This run uses the IHP SG13G2 PDK with a modified .lib file. The gates' delay, capacitance and power values were changed, so the results differ from those of the original IHP SG13G2. The other PDK files (.lef, .gds, wire RC) are unchanged.

===== config.mk =====
export PLATFORM = ihp-sg13g2
export DESIGN_NAME = neuron_stream_driver
export DESIGN_NICKNAME = d
export VERILOG_FILES = /design/src/rtl/neuron_stream_driver.sv
export SDC_FILE = /design/constraint.sdc
export NUM_CORES = 1
export LEC_CHECK = 0
export BUFFER_PORTS_ARGS = -buffer_cell sg13g2_buf_2
export CELL_PAD_IN_SITES_DETAIL_PLACEMENT = 1
export CELL_PAD_IN_SITES_GLOBAL_PLACEMENT = 1
export CORE_MARGIN = 22
export CORE_UTILIZATION = 30
export DETAILED_ROUTE_END_ITERATION = 16
export LIB_FILES = /design/modified/sg13g2_stdcell_typ_1p20V_25C.lib
export PLACE_DENSITY = 0.6
export SETUP_SLACK_MARGIN = 0.2
export SLEW_MARGIN = 20
export SYNTH_ARGS = -nofsm -noshare
export SYNTH_HDL_FRONTEND = slang
export SYNTH_SLANG_ARGS = --single-unit

===== constraint.sdc =====
create_clock -name clk -period 4.82 [get_ports clk]
set_clock_uncertainty 0.1 [all_clocks]
set_input_delay 0.482 -clock clk [delete_from_list [all_inputs] [get_ports clk]]
set_output_delay 0.482 -clock clk [all_outputs]
set_load 0.02 [all_outputs]

===== src/rtl/neuron_stream_driver.sv =====
// Stream front-end for the free-running semi-serial neuron: collects an operand frame,
// holds it at the neuron across a flush pass plus one clean pass, then returns the result.
module neuron_stream_driver #(
  parameter int unsigned N       = 2,
  parameter int unsigned QM      = 12,
  parameter int unsigned QN      = 20,
  parameter int unsigned WM      = 6,
  parameter int unsigned WN      = 10,
  parameter int unsigned TIMEOUT = 64
) (
  input  logic                         clk,
  input  logic                         rst_n,
  input  logic                         s_valid,
  output logic                         s_ready,
  input  logic signed [QM+QN-1:0]      s_x,
  input  logic signed [WM+WN-1:0]      s_w,
  input  logic                         s_last,
  output logic [N-1:0][QM+QN-1:0]      nrn_in,
  output logic [N-1:0][WM+WN-1:0]      nrn_weights,
  output logic [QM+QN-1:0]             nrn_bias,
  input  logic [QM+QN-1:0]             nrn_out,
  input  logic                         nrn_done,
  output logic                         m_valid,
  input  logic                         m_ready,
  output logic [QM+QN-1:0]             m_data,
  output logic                         busy,
  output logic                         err
);

  localparam int unsigned XW = QM + QN;
  localparam int unsigned WW = WM + WN;
  localparam int unsigned CW = $clog2(N + 1);
  localparam int unsigned TW = $clog2(TIMEOUT + 1);

  typedef enum logic [1:0] {S_LOAD, S_ARM, S_WAIT, S_OUT} state_e;

  state_e                state_q, state_d;
  logic [CW-1:0]         cnt_q, cnt_d;
  logic [TW-1:0]         tmr_q, tmr_d;
  logic [N-1:0][XW-1:0]  in_q, in_d;
  logic [N-1:0][WW-1:0]  w_q, w_d;
  logic [XW-1:0]         bias_q, bias_d;
  logic [XW-1:0]         mdata_q, mdata_d;
  logic                  mvalid_q, mvalid_d;
  logic                  sready_q, sready_d;
  logic                  busy_q, busy_d;
  logic                  err_q, err_d;

  logic xfer;
  logic tmo;

  assign xfer = s_valid & sready_q;
  assign tmo  = (tmr_q == TW'(TIMEOUT - 1));

  // State register and all registered outputs
  always_ff @(posedge clk or negedge rst_n) begin
    if (!rst_n) begin
      state_q  <= S_LOAD;
      cnt_q    <= '0;
      tmr_q    <= '0;
      in_q     <= '0;
      w_q      <= '0;
      bias_q   <= '0;
      mdata_q  <= '0;
      mvalid_q <= 1'b0;
      sready_q <= 1'b0;
      busy_q   <= 1'b0;
      err_q    <= 1'b0;
    end else begin
      state_q  <= state_d;
      cnt_q    <= cnt_d;
      tmr_q    <= tmr_d;
      in_q     <= in_d;
      w_q      <= w_d;
      bias_q   <= bias_d;
      mdata_q  <= mdata_d;
      mvalid_q <= mvalid_d;
      sready_q <= sready_d;
      busy_q   <= busy_d;
      err_q    <= err_d;
    end
  end

  // Next-state and output decode
  always_comb begin
    state_d = state_q;
    cnt_d   = cnt_q;
    tmr_d   = tmr_q;
    in_d    = in_q;
    w_d     = w_q;
    bias_d  = bias_q;
    mdata_d = mdata_q;
    err_d   = err_q;

    case (state_q)
      S_LOAD: begin
        if (xfer) begin
          if (cnt_q == CW'(N)) begin
            bias_d  = s_x;
            cnt_d   = '0;
            tmr_d   = '0;
            state_d = S_ARM;
            if (!s_last) err_d = 1'b1;
          end else if (s_last) begin
            // Short frame: drop it, keep whatever operands already landed
            cnt_d = '0;
            err_d = 1'b1;
          end else begin
            for (int unsigned i = 0; i < N; i++) begin
              if (cnt_q == CW'(i)) begin
                in_d[i] = s_x;
                w_d[i]  = s_w;
              end
            end
            cnt_d = cnt_q + CW'(1);
          end
        end
      end
      S_ARM: begin
        // The pass in flight may have seen stale operands, so its result is thrown away
        if (nrn_done) begin
          tmr_d   = '0;
          state_d = S_WAIT;
        end else if (tmo) begin
          tmr_d   = '0;
          err_d   = 1'b1;
          state_d = S_LOAD;
        end else begin
          tmr_d = tmr_q + TW'(1);
        end
      end
      S_WAIT: begin
        if (nrn_done) begin
          mdata_d = nrn_out;
          tmr_d   = '0;
          state_d = S_OUT;
        end else if (tmo) begin
          tmr_d   = '0;
          err_d   = 1'b1;
          state_d = S_LOAD;
        end else begin
          tmr_d = tmr_q + TW'(1);
        end
      end
      S_OUT: begin
        if (mvalid_q && m_ready) state_d = S_LOAD;
      end
      default: state_d = S_LOAD;
    endcase

    sready_d = (state_d == S_LOAD);
    mvalid_d = (state_d == S_OUT);
    busy_d   = (state_d != S_LOAD);
  end

  assign s_ready     = sready_q;
  assign nrn_in      = in_q;
  assign nrn_weights = w_q;
  assign nrn_bias    = bias_q;
  assign m_valid     = mvalid_q;
  assign m_data      = mdata_q;
  assign busy        = busy_q;
  assign err         = err_q;

endmodule


===== ihp-sg13g2_excerpts/config.mk =====
# Excerpt of ihp-sg13g2/config.mk
# A value set with ?= is a default, which the design's own settings replace.
export DONT_USE_CELLS += \
sg13g2_lgcp_1 \
sg13g2_sighold \
sg13g2_slgcp_1 \
sg13g2_dfrbp_2
export CORE_MARGIN ?= 17.5
export PLACE_DENSITY ?= 0.65
export MIN_ROUTING_LAYER    ?= Metal2
export MAX_ROUTING_LAYER    ?= Metal5

===== ihp-sg13g2_excerpts/tech.lef =====
# Excerpt of ihp-sg13g2/lef/sg13g2_tech.lef
LAYER Metal2
  TYPE ROUTING ;
  DIRECTION VERTICAL ;
  PITCH 0.48 ;
  WIDTH 0.20 ;
END Metal2
LAYER Metal3
  TYPE ROUTING ;
  DIRECTION HORIZONTAL ;
  PITCH 0.42 ;
  WIDTH 0.20 ;
END Metal3
LAYER Metal4
  TYPE ROUTING ;
  DIRECTION VERTICAL ;
  PITCH 0.48 ;
  WIDTH 0.20 ;
END Metal4
LAYER Metal5
  TYPE ROUTING ;
  DIRECTION HORIZONTAL ;
  PITCH 0.42 ;
  WIDTH 0.20 ;
END Metal5
# Excerpt of ihp-sg13g2/lef/sg13g2_stdcell.lef
SITE CoreSite
  CLASS CORE ;
  SIZE 0.48 BY 3.78 ;
END CoreSite

===== ihp-sg13g2_excerpts/setRC.tcl =====
# Excerpt of ihp-sg13g2/setRC.tcl
# kohm/um and pF/um, for estimates until the routed wires are extracted.
set_layer_rc -layer Metal2 -resistance 2.53519E-03 -capacitance 1.69121E-04
set_layer_rc -layer Metal3 -resistance 1.54329E-03 -capacitance 1.82832E-04
set_layer_rc -layer Metal4 -resistance 6.31424E-04 -capacitance 1.66454E-04
set_layer_rc -layer Metal5 -resistance 6.84051E-04 -capacitance 8.57431E-05
set_wire_rc -signal -resistance 2.07259E-03 -capacitance 1.73072E-04
set_wire_rc -clock -resistance 2.48603E-03 -capacitance 1.44812E-04

===== ihp-sg13g2_excerpts/modified/cells.lib =====
/* modified .lib: these are not the original PDK's values */
/* Excerpt of the modified library that the flow read. It holds, for a selection of cell families,
   the type with the most instances after synthesis of run 1. Some cells of the worst setup path
   after synthesis of run 1 are included. Some of that path's arcs have their delay table, with only
   the index points near the path's slews and loads. Of an arc's conditions, only those that set its
   delay on the path are kept. The other tables are samples, cut to their first index points.
   Everything else is left out. */
/* /design/modified/sg13g2_stdcell_typ_1p20V_25C.lib (modified) */
library (sg13g2_stdcell_typ_1p20V_25C) {
  delay_model : table_lookup;
  capacitive_load_unit (1,pf);
  leakage_power_unit : "1pW";
  time_unit : "1ns";
  voltage_unit : "1V";
  nom_voltage : 1.2;
  power_lut_template (POWER_7x7ds1) {
    variable_1 : input_transition_time;
    variable_2 : total_output_net_capacitance;
  }
  lu_table_template (TIMING_DELAY_7x7ds1) {
    variable_1 : input_net_transition;
    variable_2 : total_output_net_capacitance;
  }
  power_lut_template (passive_POWER_7x1ds1) {
    variable_1 : input_transition_time;
  }
  cell (sg13g2_a21oi_1) {
    area : 9.072;
    cell_leakage_power : 54.949;
    pin (Y) {
      direction : "output";
      function : "!((A1*A2)+B1)";
      timing () {
        related_pin : "A1";
        timing_sense : negative_unate;
        timing_type : combinational;
        cell_rise (TIMING_DELAY_7x7ds1) {
          index_1 ("0.0186, 0.0966");
          index_2 ("0.001, 0.0234");
          values ( \
            "0.0727108, 0.27699", \
            "0.112604, 0.327301" \
          );
        }
      }
    }
    pin (A1) {
      direction : "input";
      capacitance : 0.00280295;
    }
    pin (A2) {
      direction : "input";
      capacitance : 0.00283603;
    }
    pin (B1) {
      direction : "input";
      capacitance : 0.00267681;
    }
  }
  cell (sg13g2_and4_1) {
    area : 14.5152;
    cell_leakage_power : 97.2218;
    pin (X) {
      direction : "output";
      function : "(A*B*C*D)";
      timing () {
        related_pin : "A";
        timing_sense : positive_unate;
        timing_type : combinational;
        cell_rise (TIMING_DELAY_7x7ds1) {
          index_1 ("0.0186, 0.0966");
          index_2 ("0.001, 0.0234");
          values ( \
            "0.124023, 0.214348", \
            "0.156807, 0.24788" \
          );
        }
      }
    }
    pin (A) {
      direction : "input";
      capacitance : 0.00289112;
    }
    pin (B) {
      direction : "input";
      capacitance : 0.00304486;
    }
    pin (C) {
      direction : "input";
      capacitance : 0.00303925;
    }
    pin (D) {
      direction : "input";
      capacitance : 0.00304896;
    }
  }
  cell (sg13g2_buf_16) {
    area : 45.36;
    pin (X) {
      direction : "output";
      function : "A";
      timing () {
        related_pin : "A";
        timing_sense : positive_unate;
        timing_type : combinational;
        cell_rise (TIMING_DELAY_7x7ds1) {
          index_1 ("0.0186, 0.0966, 0.174");
          index_2 ("0.001, 0.3744");
          values ( \
            "0.0945886, 0.219602", \
            "0.158201, 0.285231", \
            "0.199464, 0.329902" \
          );
        }
      }
    }
    pin (A) {
      direction : "input";
      capacitance : 0.0202894;
    }
  }
  cell (sg13g2_buf_8) {
    area : 23.5872;
    cell_leakage_power : 367.126;
    pin (X) {
      direction : "output";
      function : "A";
      timing () {
        related_pin : "A";
        timing_sense : positive_unate;
        timing_type : combinational;
        cell_fall (TIMING_DELAY_7x7ds1) {
          index_1 ("0.0186, 0.0966");
          index_2 ("0.001, 0.1872, 0.312");
          values ( \
            "0.106539, 0.217307, 0.27767", \
            "0.169335, 0.282147, 0.342612" \
          );
        }
      }
      internal_power () {
        related_pin : "A";
        rise_power (POWER_7x7ds1) {
          index_1 ("0.0186, 0.0966");
          index_2 ("0.001, 0.1872");
          values ( \
            "0.0265723, 0.0296114", \
            "0.0260489, 0.0281518" \
          );
        }
      }
    }
    pin (A) {
      direction : "input";
      capacitance : 0.0101933;
    }
  }
  cell (sg13g2_dfrbpq_1) {
    area : 48.9888;
    cell_leakage_power : 255.258;
    pin (Q) {
      direction : "output";
      function : "IQ";
      timing () {
        related_pin : "CLK";
        timing_sense : non_unate;
        timing_type : rising_edge;
        cell_fall (TIMING_DELAY_7x7ds1) {
          index_1 ("0.0186, 0.0966");
          index_2 ("0.001, 0.0234");
          values ( \
            "0.283884, 0.384777", \
            "0.353085, 0.45421" \
          );
        }
      }
    }
    pin (CLK) {
      direction : "input";
      capacitance : 0.00254811;
      internal_power () {
        rise_power (passive_POWER_7x1ds1) {
          index_1 ("0.0186, 0.0966, 0.174");
          values ( \
            "0.0108259, 0.0104473, 0.0104732" \
          );
        }
      }
    }
    pin (D) {
      direction : "input";
      capacitance : 0.00130605;
    }
    pin (RESET_B) {
      direction : "input";
      capacitance : 0.00467973;
    }
    ff (IQ,IQN) {
      clear : "RESET_B'";
      clocked_on : "CLK";
      next_state : "D";
    }
  }
  cell (sg13g2_inv_1) {
    area : 5.4432;
    cell_leakage_power : 54.1828;
    pin (Y) {
      direction : "output";
      function : "!(A)";
      timing () {
        related_pin : "A";
        timing_sense : negative_unate;
        timing_type : combinational;
        cell_rise (TIMING_DELAY_7x7ds1) {
          index_1 ("0.0186, 0.0966, 0.174");
          index_2 ("0.001, 0.0234");
          values ( \
            "0.0269398, 0.111215", \
            "0.0521818, 0.166866", \
            "0.0647917, 0.210949" \
          );
        }
      }
    }
    pin (A) {
      direction : "input";
      capacitance : 0.00260938;
    }
  }
  cell (sg13g2_mux2_1) {
    area : 18.144;
    cell_leakage_power : 243.876;
    pin (X) {
      direction : "output";
      function : "(!S*A0)+(S*A1)";
      timing () {
        related_pin : "S";
        timing_sense : negative_unate;
        timing_type : combinational;
        when : "(A0 * !A1)";
        cell_fall (TIMING_DELAY_7x7ds1) {
          index_1 ("0.0186, 0.0966, 0.174");
          index_2 ("0.001, 0.0234, 0.039");
          values ( \
            "0.253651, 0.374572, 0.440684", \
            "0.314745, 0.435535, 0.50187", \
            "0.353677, 0.47425, 0.540858" \
          );
        }
      }
      internal_power () {
        related_pin : "S";
        rise_power (POWER_7x7ds1) {
          index_1 ("0.0186, 0.0966, 0.174");
          index_2 ("0.001, 0.0234");
          values ( \
            "0.00989368, 0.0103085", \
            "0.00979412, 0.0101879", \
            "0.00976011, 0.0100768" \
          );
        }
      }
    }
    pin (A0) {
      direction : "input";
      capacitance : 0.00269713;
    }
    pin (A1) {
      direction : "input";
      capacitance : 0.00279807;
    }
    pin (S) {
      direction : "input";
      capacitance : 0.0048988;
    }
  }
  cell (sg13g2_nand2_1) {
    area : 7.2576;
    cell_leakage_power : 47.1224;
    pin (Y) {
      direction : "output";
      function : "!(A*B)";
    }
    pin (A) {
      direction : "input";
      capacitance : 0.00354969;
    }
    pin (B) {
      direction : "input";
      capacitance : 0.00366309;
    }
  }
  cell (sg13g2_nand3_1) {
    area : 9.072;
    pin (Y) {
      direction : "output";
      function : "!(A*B*C)";
      timing () {
        related_pin : "C";
        timing_sense : negative_unate;
        timing_type : combinational;
        cell_fall (TIMING_DELAY_7x7ds1) {
          index_1 ("0.0186, 0.0966, 0.174");
          index_2 ("0.001, 0.0234");
          values ( \
            "0.0754395, 0.254117", \
            "0.109419, 0.295367", \
            "0.131853, 0.330242" \
          );
        }
      }
    }
    pin (A) {
      direction : "input";
      capacitance : 0.00354212;
    }
    pin (B) {
      direction : "input";
      capacitance : 0.00370167;
    }
    pin (C) {
      direction : "input";
      capacitance : 0.00366438;
    }
  }
  cell (sg13g2_nor2b_1) {
    area : 9.072;
    cell_leakage_power : 79.4574;
    pin (Y) {
      direction : "output";
      function : "!(A+!B_N)";
    }
    pin (A) {
      direction : "input";
      capacitance : 0.00242649;
    }
    pin (B_N) {
      direction : "input";
      capacitance : 0.00188072;
    }
  }
  cell (sg13g2_nor4_2) {
    area : 21.7728;
    pin (Y) {
      direction : "output";
      function : "!(A+B+C+D)";
      timing () {
        related_pin : "D";
        timing_sense : negative_unate;
        timing_type : combinational;
        cell_rise (TIMING_DELAY_7x7ds1) {
          index_1 ("0.174, 0.3294, 0.6408");
          index_2 ("0.001, 0.0468");
          values ( \
            "0.103366, 0.388908", \
            "0.128115, 0.445886", \
            "0.16444, 0.547757" \
          );
        }
      }
    }
    pin (A) {
      direction : "input";
      capacitance : 0.00477987;
    }
    pin (B) {
      direction : "input";
      capacitance : 0.00474524;
    }
    pin (C) {
      direction : "input";
      capacitance : 0.00470781;
    }
    pin (D) {
      direction : "input";
      capacitance : 0.0045932;
    }
  }
  cell (sg13g2_o21ai_1) {
    area : 9.072;
    cell_leakage_power : 93.7136;
    pin (Y) {
      direction : "output";
      function : "!((A1+A2)*B1)";
      timing () {
        related_pin : "A1";
        timing_sense : negative_unate;
        timing_type : combinational;
        cell_rise (TIMING_DELAY_7x7ds1) {
          index_1 ("0.0186, 0.0966, 0.174");
          index_2 ("0.001, 0.0234, 0.039");
          values ( \
            "0.0775361, 0.259407, 0.383941", \
            "0.110604, 0.296997, 0.42186", \
            "0.132105, 0.329167, 0.454487" \
          );
        }
      }
    }
    pin (A1) {
      direction : "input";
      capacitance : 0.00407958;
    }
    pin (A2) {
      direction : "input";
      capacitance : 0.00404213;
    }
    pin (B1) {
      direction : "input";
      capacitance : 0.00388365;
    }
  }
  cell (sg13g2_or3_1) {
    area : 12.7008;
    cell_leakage_power : 78.0307;
    pin (X) {
      direction : "output";
      function : "(A+B+C)";
      timing () {
        related_pin : "A";
        timing_sense : positive_unate;
        timing_type : combinational;
        cell_rise (TIMING_DELAY_7x7ds1) {
          index_1 ("0.0186, 0.0966, 0.174");
          index_2 ("0.001, 0.0234");
          values ( \
            "0.0684298, 0.140129", \
            "0.111769, 0.183886", \
            "0.141233, 0.214508" \
          );
        }
      }
    }
    pin (A) {
      direction : "input";
      capacitance : 0.00290554;
    }
    pin (B) {
      direction : "input";
      capacitance : 0.00283095;
    }
    pin (C) {
      direction : "input";
      capacitance : 0.00269145;
    }
  }
  cell (sg13g2_xnor2_1) {
    area : 14.5152;
    cell_leakage_power : 179.186;
    pin (Y) {
      direction : "output";
      function : "!(A^B)";
      timing () {
        related_pin : "A";
        timing_sense : non_unate;
        timing_type : combinational;
        cell_rise (TIMING_DELAY_7x7ds1) {
          index_1 ("0.0186, 0.0966");
          index_2 ("0.001, 0.0234, 0.039");
          values ( \
            "0.0794183, 0.272166, 0.403467", \
            "0.119629, 0.319131, 0.450963" \
          );
        }
      }
    }
    pin (A) {
      direction : "input";
      capacitance : 0.0059591;
    }
    pin (B) {
      direction : "input";
      capacitance : 0.00539361;
    }
  }
}

# results with the modified .lib
-- Use of the excerpt's cells after synthesis of run 1
- cells by type (library cell ; count ; total area (µm²)):
    dfrbpq_1 ; 175 ; 8573.0
    mux2_1 ; 160 ; 2903.0
    buf_8 ; 9 ; 212.3
    inv_1 ; 9 ; 49.0
    a21oi_1 ; 8 ; 72.6
    o21ai_1 ; 8 ; 72.6
    nand2_1 ; 8 ; 58.1
    nand3_1 ; 6 ; 54.4
    nor2b_1 ; 5 ; 45.4
    buf_16 ; 4 ; 181.4
    and4_1 ; 3 ; 43.5
    nor4_2 ; 2 ; 43.5
    xnor2_1 ; 1 ; 14.5
    or3_1 ; 1 ; 12.7
    other types (14) ; 39 ; 377.3
    total ; 438 ; 12713.4

-- Worst setup path after synthesis of run 1, arc by arc
Ideal clock, no wire load.
- kind: register to register
- clock arrival at the launching flip-flop: 0.0000 ns
- arc by arc (library cell ; arc ; transitions ; slew at the input (ns) ; fanout ; load (pF) ; arc delay (ns)):
    dfrbpq_1 ; CLK to Q ; rise to fall ; 0.0000 ; 1 ; 0.0100 ; 0.3080
    buf_8 ; A to X ; fall to fall ; 0.0743 ; 10 ; 0.0352 ; 0.1720
    nor2_2 ; A to Y ; fall to rise ; 0.0514 ; 7 ; 0.0203 ; 0.1083
    nand3_1 ; C to Y ; rise to fall ; 0.1039 ; 5 ; 0.0180 ; 0.2534
    nor4_2 ; D to Y ; fall to rise ; 0.2473 ; 1 ; 0.0104 ; 0.1765
    buf_8 ; A to X ; rise to rise ; 0.1721 ; 4 ; 0.0517 ; 0.2338
    buf_16 ; A to X ; rise to rise ; 0.0763 ; 10 ; 0.0651 ; 0.1634
    buf_16 ; A to X ; rise to rise ; 0.0548 ; 10 ; 0.0470 ; 0.1397
    mux2_1 ; S to X ; rise to fall ; 0.0460 ; 1 ; 0.0013 ; 0.2768
- data arrival time: 1.8319 ns
- data required time: 4.4752 ns
- setup slack: 2.6433 ns

# results with the modified .lib
==> results of run 1 <==
## synth_stat cells, types with 4 or more instances
master and n:
buf_2 8, o21ai_1 8, buf_16 4, nand2b_1 4, a21o_1 5, a21oi_1 8, buf_8 9, mux2_1 160
nor3_1 4, inv_1 9, nor2b_1 5, dfrbpq_1 175, nand2_1 8, nor2_1 5, nand3_1 6
## power breakdown
part,switching (W),total (W),internal (W)
Sequential,0.000256,0.00308,0.00283
Combinational,0.000822,0.00149,0.000664
Clock,0.000508,0.00126,0.000746
## registers in the layout, indices dropped and copies added (netlist names), 2 cells and up
name and count:
tmr_q 7, state_q 2, nrn_weights 32, nrn_bias 32, nrn_in 64, cnt_q 2, m_data 32
## logic make-up after synthesis
kind of cell           count (synthesis)  share of synthesized area
AO/OA/AOI/OAI                         25                     0.0201
XOR/XNOR                               1                    0.00114
buffers and inverters                 33                     0.0422
flip-flops                           175                      0.674
multiplexers                         160                      0.228
AND/OR/NAND/NOR                       44                     0.0338
## routing by layer
layer / vias to the layer above / track usage
Metal5: - / 0
Metal4: 0 / 0
Metal3: 22 / 0.106
Metal2: 2455 / 0.172
Metal1: 2524 / -
## per-stage QoR
step	area, µm²	worst slack, ps	power [W]	hold slack (ps)	std cells
2_1_floorplan	12700	2640	0.00392	390	438
3_3_place_gp	14900	1740	0.00456	433	720
3_5_place_dp	14900	1630	0.00459	438	720
4_1_cts	17500	1640	0.00588	0.904	844
5_1_grt	17600	1410	0.00609	1.57	852
6_report	17600	1720	0.00582	40.9	852
## worst max-delay path by stage
stage,end,slack [ps]
floorplan,nrn_weights[10],2640
global route,nrn_in[5],1410
CTS,nrn_in[5],1640
detailed placement,nrn_in[9],1630
global placement,nrn_in[10],1740
finish,nrn_in[5],1720
## cell type report
cell class              instances  area [µm²]  area share
clock buffers                  64        1610      0.0915
inverters                       9        49.0     0.00278
multi-input cells             230        3600       0.204
flip-flops and latches        175        8570       0.486
repair buffers                374        3790       0.215
## critical path: cells and delay by family, from the launching register on
kind,cells,cell delay (ps)
buffers and inverters,2,1000
flip-flops,1,400
multiplexers,1,450
AND/OR/NAND/NOR,3,920
==> results.toml, run 1 <==
[min_path]
hold_start = "s_x[21]"
hp-class = "input pin to flip-flop"
holdPathEnd = "nrn_in[53]"
hold_depth = 2

[critical_path]
reg2reg_slack_ps = 1720
path_class = "flip-flop to flip-flop"
cp.arrival_ps = 3510
crit_slowest_cell = "buf_1"
required_ps = 5240
reg2reg_from = "state_q[1]"
r2r_cells = 6
max_stage_delay_ps = 500
worstSetupEndpointType = "flip-flop"
cp_cell_sequence = "nor2_2 > nand3_1 > nor4_2 > buf_1 > buf_1 > mux2_1"
startpoint = "state_q[1]"
cp_max_fo = 8
critPathLaunchType = "flip-flop"
reg2reg_to = "nrn_in[5]"
cpMostUsedCell = "buf_1"

[detailed_routing]
drcViolationCount = 0
wl_per_cell_um = 37.4
finalWirelength_um = 31900
ant_nets = 0
wl_metal4_um = 135
drt_iter0_markers = 146
highest_layer = "Metal4"
viasPerCell = 5.87
drt-pass1-iter-count = 4
vias = 5001
wl_metal2_um = 17800
dr_wl_metal3_um = 13900

[logic_synthesis]
synth_area_leaders = "dfrbpq_1 (67%), mux2_1 (23%), buf_8 (1.7%)"
synthCells = 438
synth_seq_cells = 175
synth_top_area_frac = 0.674
synth_seq_area_share = 0.674
syn_area_per_cell_um2 = 29.0
synth_top_area_cell = "dfrbpq_1"
synth_fp_nets = 524
synth_top_flop_cell = "dfrbpq_1"
yosysWarnings = 1
synth.distinct_cells = 28
synth.cell_area_mm2 = 0.0127

[layout]
num-fill-cells = 2664
post-route-util = 0.420
final_common_cell = "buf_2"
diodes = 0
drive_gt1_frac = 0.357
mostFrequentLayoutCells = "buf_2 (252), dfrbpq_1 (175), mux2_1 (160)"
num-nets-final = 925
syn2layout_area_growth_pct = 38.6

[die]
die_w_um = 250
die_area_mm2 = 0.0624
placementRows = 54
io_pins = 250
die_height_um = 250
start_util = 0.303
core_area_mm2 = 0.0419
n_tap_cell = 0

[global_route]
grt_pass1_vias = 5688
grt.total_usage = 0.0676
grt_max_degree = 17
gr-total-overflow = 0
grt_pass1_wl_um = 46500
grt_antenna_before_repair = 0

[timing]
hold_violations = 0
period_share = 0.643
rsz0062_at_grt = "no"
maxSlewViolCount = 0
period_minus_slack_ps = 3100
tns_ps = 0
drv_fanout = 1
tightest_slew_ps = 544
maxSlewHeadroom = 0.783
setup_viol = 0
max_freq_mhz = 323

[clock_tree]
cts_setup_buffers = 0
clk_latency_ps = 750
post_cts_resized = 0
clk_pin_slew_ps = 50
cts_tree = "done"
cts_sinks = 175
cts_root_buf = "buf_8"
cts_made_buffers = 49
cts_buffer_depth = 3
cts_max_level = 5
hold_buffers = 60

[power]
power.density_mw_per_mm2 = 330
leakagePower_nw = 1410
ir_drop_mv = 2.46

[place]
routabilityCongestion = 0.569
hpwlAfterDp_um = 24400
io_buffers = 249

[run_status]
violations = "fanout limit"
outcome = "finished, violations left"

[job]
cap_violations = 0
Power figures use the tool's default switching activity.
==> run 2, diff against run 1 <==
==> constraint.sdc (replaced) <==
create_clock -name clk -period 3.2 [get_ports clk]
set_clock_uncertainty 0.1 [all_clocks]
set_input_delay 0.32 -clock clk [delete_from_list [all_inputs] [get_ports clk]]
set_output_delay 0.32 -clock clk [all_outputs]
set_load 0.02 [all_outputs]
# results with the modified .lib
==> results.toml, run 2 (same netlist as run 1, synthesis figures left out) <==
[run_status]
outcome = "finished, violations left"
violations = "fanout limit"

[die]
io_pins = 250
die_area_mm2 = 0.0624
core_area_mm2 = 0.0419
die_height_um = 250
start_util = 0.303
n_tap_cell = 0
placementRows = 54
die_w_um = 250

[critical_path]
reg2reg_from = "state_q[0]"
cp_cell_sequence = "nor2_2 > nand3_1 > nor4_2 > buf_2 > buf_1 > mux2_1"
crit_slowest_cell = "buf_1"
path_class = "flip-flop to flip-flop"
cp.arrival_ps = 3140
required_ps = 3610
critPathLaunchType = "flip-flop"
worstSetupEndpointType = "flip-flop"
max_stage_delay_ps = 470
reg2reg_to = "nrn_weights[13]"
cp_max_fo = 8
reg2reg_slack_ps = 470
r2r_cells = 6

[clock_tree]
clk_pin_slew_ps = 50
cts_setup_buffers = 0
cts_tree = "done"
cts_root_buf = "buf_8"
clk_latency_ps = 740
cts_max_level = 5
cts_made_buffers = 49
cts_buffer_depth = 3
cts_sinks = 175

[layout]
num-nets-final = 942
multiInputGateArea_mm2 = 0.00361
mostFrequentLayoutCells = "buf_2 (257), dfrbpq_1 (175), mux2_1 (160)"
drive_gt1_frac = 0.358
final_common_cell = "buf_2"
layout.cells.non_filler = 869
final-seq-area_mm2 = 0.00857
num-fill-cells = 2603
syn2layout_area_growth_pct = 40.8
largest_reg_flops = 64
post-route-util = 0.427
diodes = 0

[job]
cap_violations = 0

[timing]
period_share = 0.853
hold_violations = 0
max_freq_mhz = 366
drv_fanout = 1
tns_ps = 0
rsz0062_at_grt = "no"
maxSlewHeadroom = 0.807
whs_ps = 31.5
period_minus_slack_ps = 2730
tightest_slew_ps = 485
maxSlewViolCount = 0
setup_viol = 0

[min_path]
hold_depth = 4
hp-class = "input pin to flip-flop"
holdPathEnd = "err"
hold_start = "s_last"

[place]
dp.cells = 724
io_buffers = 249
routabilityCongestion = 0.572
hpwlAfterDp_um = 24500

[global_route]
grt.total_usage = 0.0683
gr-total-overflow = 0
grt_pass1_vias = 5715
grt_antenna_before_repair = 0
grt_max_degree = 17
grt_pass1_wl_um = 47100

[power]
leakagePower_nw = 1410
p_total_w = 0.00877
power.density_mw_per_mm2 = 490
ir_drop_mv = 4.11

[detailed_routing]
drcViolationCount = 0
wl_per_cell_um = 37.1
ant_nets = 0
vias = 5018
viasPerCell = 5.77
drt-pass1-iter-count = 4
drt_iter0_markers = 180
finalWirelength_um = 32300
## run 2: cell types whose count changed in the layout (fill, tap and decap cells not counted), sizes merged
cell | before | now
dlygate4sd3 | 68 | 81
buf | 370 | 374
## run 2: area by class of cell
cell class | instances | share of cell area
Clock buffer | 64 | 0.0901
Inverter | 9 | 0.00274
Multi-Input combinational cell | 230 | 0.202
Sequential cell | 175 | 0.479
Timing Repair Buffer | 391 | 0.227
## run 2: how the worst max path moves through the flow
stage	start	end	slack, ps	cells after the start
2_1_floorplan	state_q[0]	nrn_weights[10]	1020	8
3_3_place_gp	cnt_q[1]	nrn_bias[11]	430	5
3_5_place_dp	cnt_q[1]	nrn_bias[9]	370	5
4_1_cts	cnt_q[1]	nrn_bias[9]	360	5
5_1_grt	state_q[0]	nrn_weights[7]	230	6
6_report	state_q[0]	nrn_weights[13]	470	6
## run 2: timing repair
action	in CTS	in global routing
endpoints found under the hold margin	162	0
setup endpoints to repair	0	6
gates resized for setup	0	2
hold buffers	81	0
## run 2: metal layers
metal	up-vias	track usage	part of all wire	wire, µm
Metal1	2547	-	-	-
Metal2	2428	0.174	0.55	17900
Metal4	0	0	0.011	357
Metal5	-	0	0	0
Metal3	43	0.106	0.44	14100
## run 2: metrics by stage
| stage | worst slack, ps | cell area [µm²] |
|---|---|---|
| detailed placement | 365 | 15000 |
| finish | 470 | 17900 |
| CTS | 355 | 17900 |
| global placement | 430 | 15000 |
| global route | 228 | 17900 |
| floorplan | 1020 | 12700 |
## run 2: critical path, delay by kind of cell, from the launching register on
family / cells / cell delay (ps)
buf+inv: 2 / 830
simple gates: 3 / 720
mux: 1 / 440
flops: 1 / 420
## run 2: power breakdown
group          internal [W]  switching [W]
Clock               0.00112       0.000749
Combinational       0.00101        0.00123
Sequential          0.00426       0.000401
